### src/rtl/stos_pkg.sv
// Shared types and default sizes for the stos_ext hardware stack.
package stos_pkg;

    localparam int unsigned STOS_DATA_ROZM_DEF = 8;
    localparam int unsigned STOS_ROZM_DEF      = 16;
    localparam int unsigned STOS_ZRODLA_DEF    = 2;

    typedef enum logic [1:0] {
        PUSTY,
        CZESC,
        PELNY
    } stos_stan_e;

    typedef enum logic [1:0] {
        OP_NOP,
        OP_PUSH,
        OP_POP,
        OP_ZAMIEN
    } stos_op_e;

endpackage

### src/rtl/stos_mux.sv
// N-way push source selector; a select value outside the source range yields zero.
module stos_mux
    import stos_pkg::*;
#(
    parameter int unsigned STOS_data_rozm = STOS_DATA_ROZM_DEF,
    parameter int unsigned STOS_Zrodla    = STOS_ZRODLA_DEF
) (
    input  logic [$clog2(STOS_Zrodla)-1:0]                i_stos_sel,
    input  logic [STOS_Zrodla-1:0][STOS_data_rozm-1:0]    i_data_in,
    output logic [STOS_data_rozm-1:0]                     o_wdata
);

    localparam int unsigned SW = $clog2(STOS_Zrodla);

    always_comb begin
        o_wdata = '0;
        for (int i = 0; i < int'(STOS_Zrodla); i++) begin
            if (i_stos_sel == SW'(i)) begin
                o_wdata = i_data_in[i];
            end
        end
    end

endmodule

### src/rtl/stos_ext.sv
// Parametrised LIFO stack with registered top word, occupancy FSM and N push sources.
// Define STOS_ERR_EN to add the err_clr input and sticky ovf/udf outputs.
module stos_ext
    import stos_pkg::*;
#(
    parameter int unsigned STOS_data_rozm = STOS_DATA_ROZM_DEF,
    parameter int unsigned STOS_Rozm      = STOS_ROZM_DEF,
    parameter int unsigned STOS_Zrodla    = STOS_ZRODLA_DEF
) (
    input  logic                                          i_clk,
    input  logic                                          i_rst,
    input  logic                                          i_push,
    input  logic                                          i_pop,
    input  logic [$clog2(STOS_Zrodla)-1:0]                i_stos_sel,
    input  logic [STOS_Zrodla-1:0][STOS_data_rozm-1:0]    i_data_in,
    output logic [STOS_data_rozm-1:0]                     o_data_out,
    output logic [$clog2(STOS_Rozm+1)-1:0]                o_count,
    output logic                                          o_full,
    output logic                                          o_empty
`ifdef STOS_ERR_EN
    ,
    input  logic                                          i_err_clr,
    output logic                                          o_ovf,
    output logic                                          o_udf
`endif
);

    localparam int unsigned CW = $clog2(STOS_Rozm + 1);
    localparam int unsigned AW = $clog2(STOS_Rozm);
    localparam int unsigned MD = 1 << AW;

    stos_stan_e                r_stan;
    stos_stan_e                w_stan_nxt;
    stos_op_e                  w_op;
    logic [STOS_data_rozm-1:0] r_top;
    logic [STOS_data_rozm-1:0] r_mem [MD];
    logic [STOS_data_rozm-1:0] w_wdata;
    logic [CW-1:0]             r_count;
    logic [AW-1:0]             w_wr_idx;
    logic [AW-1:0]             w_rd_idx;
    logic                      w_push_ok;
    logic                      w_pop_ok;
    logic                      w_ovf_set;
    logic                      w_udf_set;

    stos_mux #(
        .STOS_data_rozm (STOS_data_rozm),
        .STOS_Zrodla    (STOS_Zrodla)
    ) u_mux (
        .i_stos_sel (i_stos_sel),
        .i_data_in  (i_data_in),
        .o_wdata    (w_wdata)
    );

    // mem holds the words below the top; the next free slot is count-1.
    assign w_wr_idx = AW'(r_count - CW'(1));
    assign w_rd_idx = AW'(r_count - CW'(2));

    always_comb begin
        w_op = OP_NOP;
        if (i_push && i_pop) begin
            w_op = (r_stan == PUSTY) ? OP_PUSH : OP_ZAMIEN;
        end else if (i_push) begin
            w_op = OP_PUSH;
        end else if (i_pop) begin
            w_op = OP_POP;
        end
    end

    assign w_push_ok = (w_op == OP_PUSH) && (r_stan != PELNY);
    assign w_pop_ok  = (w_op == OP_POP) && (r_stan != PUSTY);
    assign w_ovf_set = (w_op == OP_PUSH) && (r_stan == PELNY);
    assign w_udf_set = (w_op == OP_POP) && (r_stan == PUSTY);

    always_ff @(posedge i_clk) begin
        if (i_rst) begin
            r_stan <= PUSTY;
        end else begin
            r_stan <= w_stan_nxt;
        end
    end

    always_comb begin
        w_stan_nxt = r_stan;
        unique case (r_stan)
            PUSTY: begin
                if (w_push_ok) w_stan_nxt = CZESC;
            end
            CZESC: begin
                if (w_push_ok && (r_count == CW'(STOS_Rozm - 1))) begin
                    w_stan_nxt = PELNY;
                end else if (w_pop_ok && (r_count == CW'(1))) begin
                    w_stan_nxt = PUSTY;
                end
            end
            PELNY: begin
                if (w_pop_ok) w_stan_nxt = CZESC;
            end
            default: w_stan_nxt = PUSTY;
        endcase
    end

    always_comb begin
        o_full     = (r_stan == PELNY);
        o_empty    = (r_stan == PUSTY);
        o_data_out = (r_stan == PUSTY) ? '0 : r_top;
        o_count    = r_count;
    end

    always_ff @(posedge i_clk) begin
        if (i_rst) begin
            r_top   <= '0;
            r_count <= '0;
        end else if (w_push_ok) begin
            r_top   <= w_wdata;
            r_count <= r_count + CW'(1);
        end else if (w_pop_ok) begin
            r_top   <= (r_count == CW'(1)) ? '0 : r_mem[w_rd_idx];
            r_count <= r_count - CW'(1);
        end else if (w_op == OP_ZAMIEN) begin
            r_top <= w_wdata;
        end
    end

    // Storage array carries no reset; contents are dead once count drops.
    always_ff @(posedge i_clk) begin
        if (!i_rst && w_push_ok && (r_stan != PUSTY)) begin
            r_mem[w_wr_idx] <= r_top;
        end
    end

`ifdef STOS_ERR_EN
    logic r_ovf;
    logic r_udf;

    always_ff @(posedge i_clk) begin
        if (i_rst || i_err_clr) begin
            r_ovf <= 1'b0;
            r_udf <= 1'b0;
        end else begin
            if (w_ovf_set) r_ovf <= 1'b1;
            if (w_udf_set) r_udf <= 1'b1;
        end
    end

    assign o_ovf = r_ovf;
    assign o_udf = r_udf;
`else
    logic w_unused;
    assign w_unused = w_ovf_set ^ w_udf_set;
`endif

endmodule

### config.mk
export PLATFORM = asap7
export DESIGN_NAME = stos_ext
export DESIGN_NICKNAME = d
export VERILOG_FILES = /design/src/rtl/stos_pkg.sv /design/src/rtl/stos_mux.sv /design/src/rtl/stos_ext.sv
export SDC_FILE = /design/constraint.sdc
export NUM_CORES = 1
export LEC_CHECK = 0
export ABC_AREA = 1
export BUFFER_PORTS_ARGS = -buffer_cell BUFx2_ASAP7_75t_R
export CORE_MARGIN = 1.5
export CORE_UTILIZATION = 55
export CORNER = TC
export CTS_CLUSTER_DIAMETER = 20
export CTS_CLUSTER_SIZE = 28
export DETAILED_ROUTE_END_ITERATION = 10
export GPL_ROUTABILITY_DRIVEN = 0
export MAX_ROUTING_LAYER = M5
export PLACE_DENSITY = 0.74
export RECOVER_POWER = 25
export SYNTH_ARGS = -nofsm -noshare
export SYNTH_HDL_FRONTEND = slang
export SYNTH_SLANG_ARGS = --single-unit
export TNS_END_PERCENT = 50
### constraint.sdc
# times in ps, capacitances in fF
create_clock -name i_clk -period 340 [get_ports i_clk]
set_input_delay 68 -clock i_clk [delete_from_list [all_inputs] [get_ports i_clk]]
set_output_delay 68 -clock i_clk [all_outputs]
set_load 5 [all_outputs]
==> impl_metrics.tcl <==
set metrics [dict create \
    die_h_um 17.6 \
    critPathCaptureType "primary output" \
    worst_pin_slew_ps 158 \
    dp.cells 1071 \
    finalHoldViolCount 0 \
    rows 53 \
    ios 36 \
    overflow 0 \
    wirelength_um 2290 \
    grt_pass1_vias 6933 \
    startpoint_type "flip-flop" \
    synth_cell_type_count 28 \
    ys_async_sr_fraction_pct 0 \
    slew_viol_final 0 \
    worstSetupPathType "flip-flop to primary output" \
    max_cap_violations 0 \
    vdd_drop_max_mv 5.14 \
    p_leak_uw 0.112 \
    synth_cells 961 \
    firstDrtPassIters 3 \
    grt_max_degree 52 \
    start_util_pct 56.2 \
    avgRoutedWirePerCell_um 2.07 \
    syn2layout_area_growth_pct 8.79 \
    yosysWarnings 1 \
    synth_seq_area_share_pct 35.7 \
    tritoncts "done" \
    holdCritPathClass "input port to flip-flop" \
    finClkSkew_ps 7.81 \
    die_x_um 17.6 \
    clock.fmax_ghz 3.02 \
    htreeDepth 4 \
    fin_nets 1008 \
    fin_cells 1106 \
    synth_ff_type "DFFHQNx1" \
    core_um2 208 \
    numCtsBuffers 17 \
    cp_max_fo 36 \
    rsz0062_at_grt "false" \
    relSlewSlack_pct 50.7 \
    drt-initial-drc-count 141 \
    root_buffer "BUFx4" \
    power-per-cell-area_nw_per_um2 13600 \
    avgViaCountPerCell 6.84 \
    io_buffers 35 \
    antennaDiodeCount 0 \
    grtUsageTotal_pct 12.1 \
    ant_nets 0 \
    cts_buffer_depth 2 \
    ys_ff_latch 143 \
    drcViolationCount 0 \
    place_hpwl_um 1590 \
    syn-num-nets 982 \
    nFillCells 1125 \
    finalSetupViolCount 0 \
    tns_ps 0 \
    cp.arrival_ps 263 \
    holdBufCountCts 0 \
    clock_sinks 143 \
    finish.utilization_pct 61.1 \
    grt_pass1_wl_um 3610 \
    fin_crit_ps 331 \
    fp.dieArea_um2 309 \
    avgSynthCellArea_um2 0.122 \
    vias 7564 \
    synth_area_um2 117 \
    worstSkewPairLatency_ps 87 \
    critPathRequiredTime_ps 272 \
    r2r_slack_ps 20 \
    drive_gt1_share_pct 19.4 \
    clk_pin_slew_ps 18 \
    status "finished clean" \
    min_period_over_period_pct 97.5 \
]
power breakdown:
group / total [µW] / internal [µW] / switching (µW)
combinational: 470 / 180 / 290
sequential: 713 / 661 / 52.3
clock: 541 / 292 / 249
per-stage QoR:
stage	hold slack (ps)	power [µW]	area, µm²	setup slack, ps
2_1_floorplan	49.7	1140	117	65.1
3_3_place_gp	51.2	1190	119	41.3
3_5_place_dp	51.7	1200	119	37.6
4_1_cts	24.7	1730	127	0.875
5_1_grt	19.2	1770	127	0.842
6_report	21.6	1720	127	8.67
critical path, stage by stage (launching register included):
cell      delay, ps
DFFHQNx2         63
BUFx3            32
INVx5            12
BUFx16f          30
BUFx4f           30
cells in the final DEF (no fill, tap or decap), types with 9 or more instances in the layout:
cell type | netlist | final
AOI21x1 | 102 | 102
BUFx3 | 13 | 23
OR2x2 | 34 | 34
AND2x2 | 21 | 21
OAI21x1 | 100 | 100
NAND2x1 | 159 | 163
DFFHQNx1 | 143 | 140
BUFx10 | 0 | 16
BUFx2 | 25 | 35
NAND2x2 | 14 | 10
NOR2x1 | 86 | 86
NOR2x2 | 9 | 9
AO21x1 | 92 | 92
INVx1 | 118 | 117
synth_stat cells (14+ instances only):
master,n,area share (%)
NAND2x1,159,12
DFFHQNx1,143,36
INVx1,118,4.4
AOI21x1,102,10
OAI21x1,100,10
AO21x1,92,6.9
NOR2x1,86,6.4
OR2x2,34,2.5
BUFx2,25,1.6
AND2x2,21,1.6
NAND2x2,14,1.7
logic make-up (layout without fill, tap and decap cells):
group | count (synthesis) | after routing | synth area share [%]
AND/OR/NAND/NOR | 330 | 330 | 26.1
flip-flops | 143 | 143 | 35.7
buffers and inverters | 185 | 224 | 10.1
AO/OA/AOI/OAI | 300 | 300 | 27.7
XOR/XNOR | 3 | 3 | 0.412
path summary, 6_finish.rpt:
check                     end  depth (start not counted)         from
setup / recovery   o_count[1]                          4   o_count[1]
hold / removal      r_stan[0]                          3        i_rst
setup reg to reg  r_mem[3][5]                          8   o_count[0]
hold reg to reg   r_mem[5][7]                          1  r_mem[5][7]
routing by layer:
metal | track usage, % | wire [µm] | vias up
M1 | - | - | 3069
M2 | 21.8 | 941 | 4127
M3 | 19.4 | 1150 | 322
M4 | 2.11 | 157 | 46
M5 | 1.86 | 46 | 0
M6 | - | 0 | 0
M7 | - | 0 | -
flip-flops by register name, indices dropped and copies added (netlist names):
register and flops:
r_stan 2, o_count 5, r_top 8, r_mem 128
timing repair:
item,in CTS,in global routing
resized for setup,10,3
setup buffers,0,5
endpoints found under the setup margin,2,12
cell type report:
cell class | count | area [µm²] | area share (%)
clock buffer | 19 | 4.24 | 3.34
clock inverter | 13 | 3.22 | 2.54
inverter | 127 | 5.85 | 4.60
multi-input combinational | 633 | 63.1 | 49.6
sequential | 143 | 41.8 | 32.9
tap | 106 | 3.09 | 2.43
timing repair buffer | 65 | 5.88 | 4.62
Power figures use the tool's default switching activity.
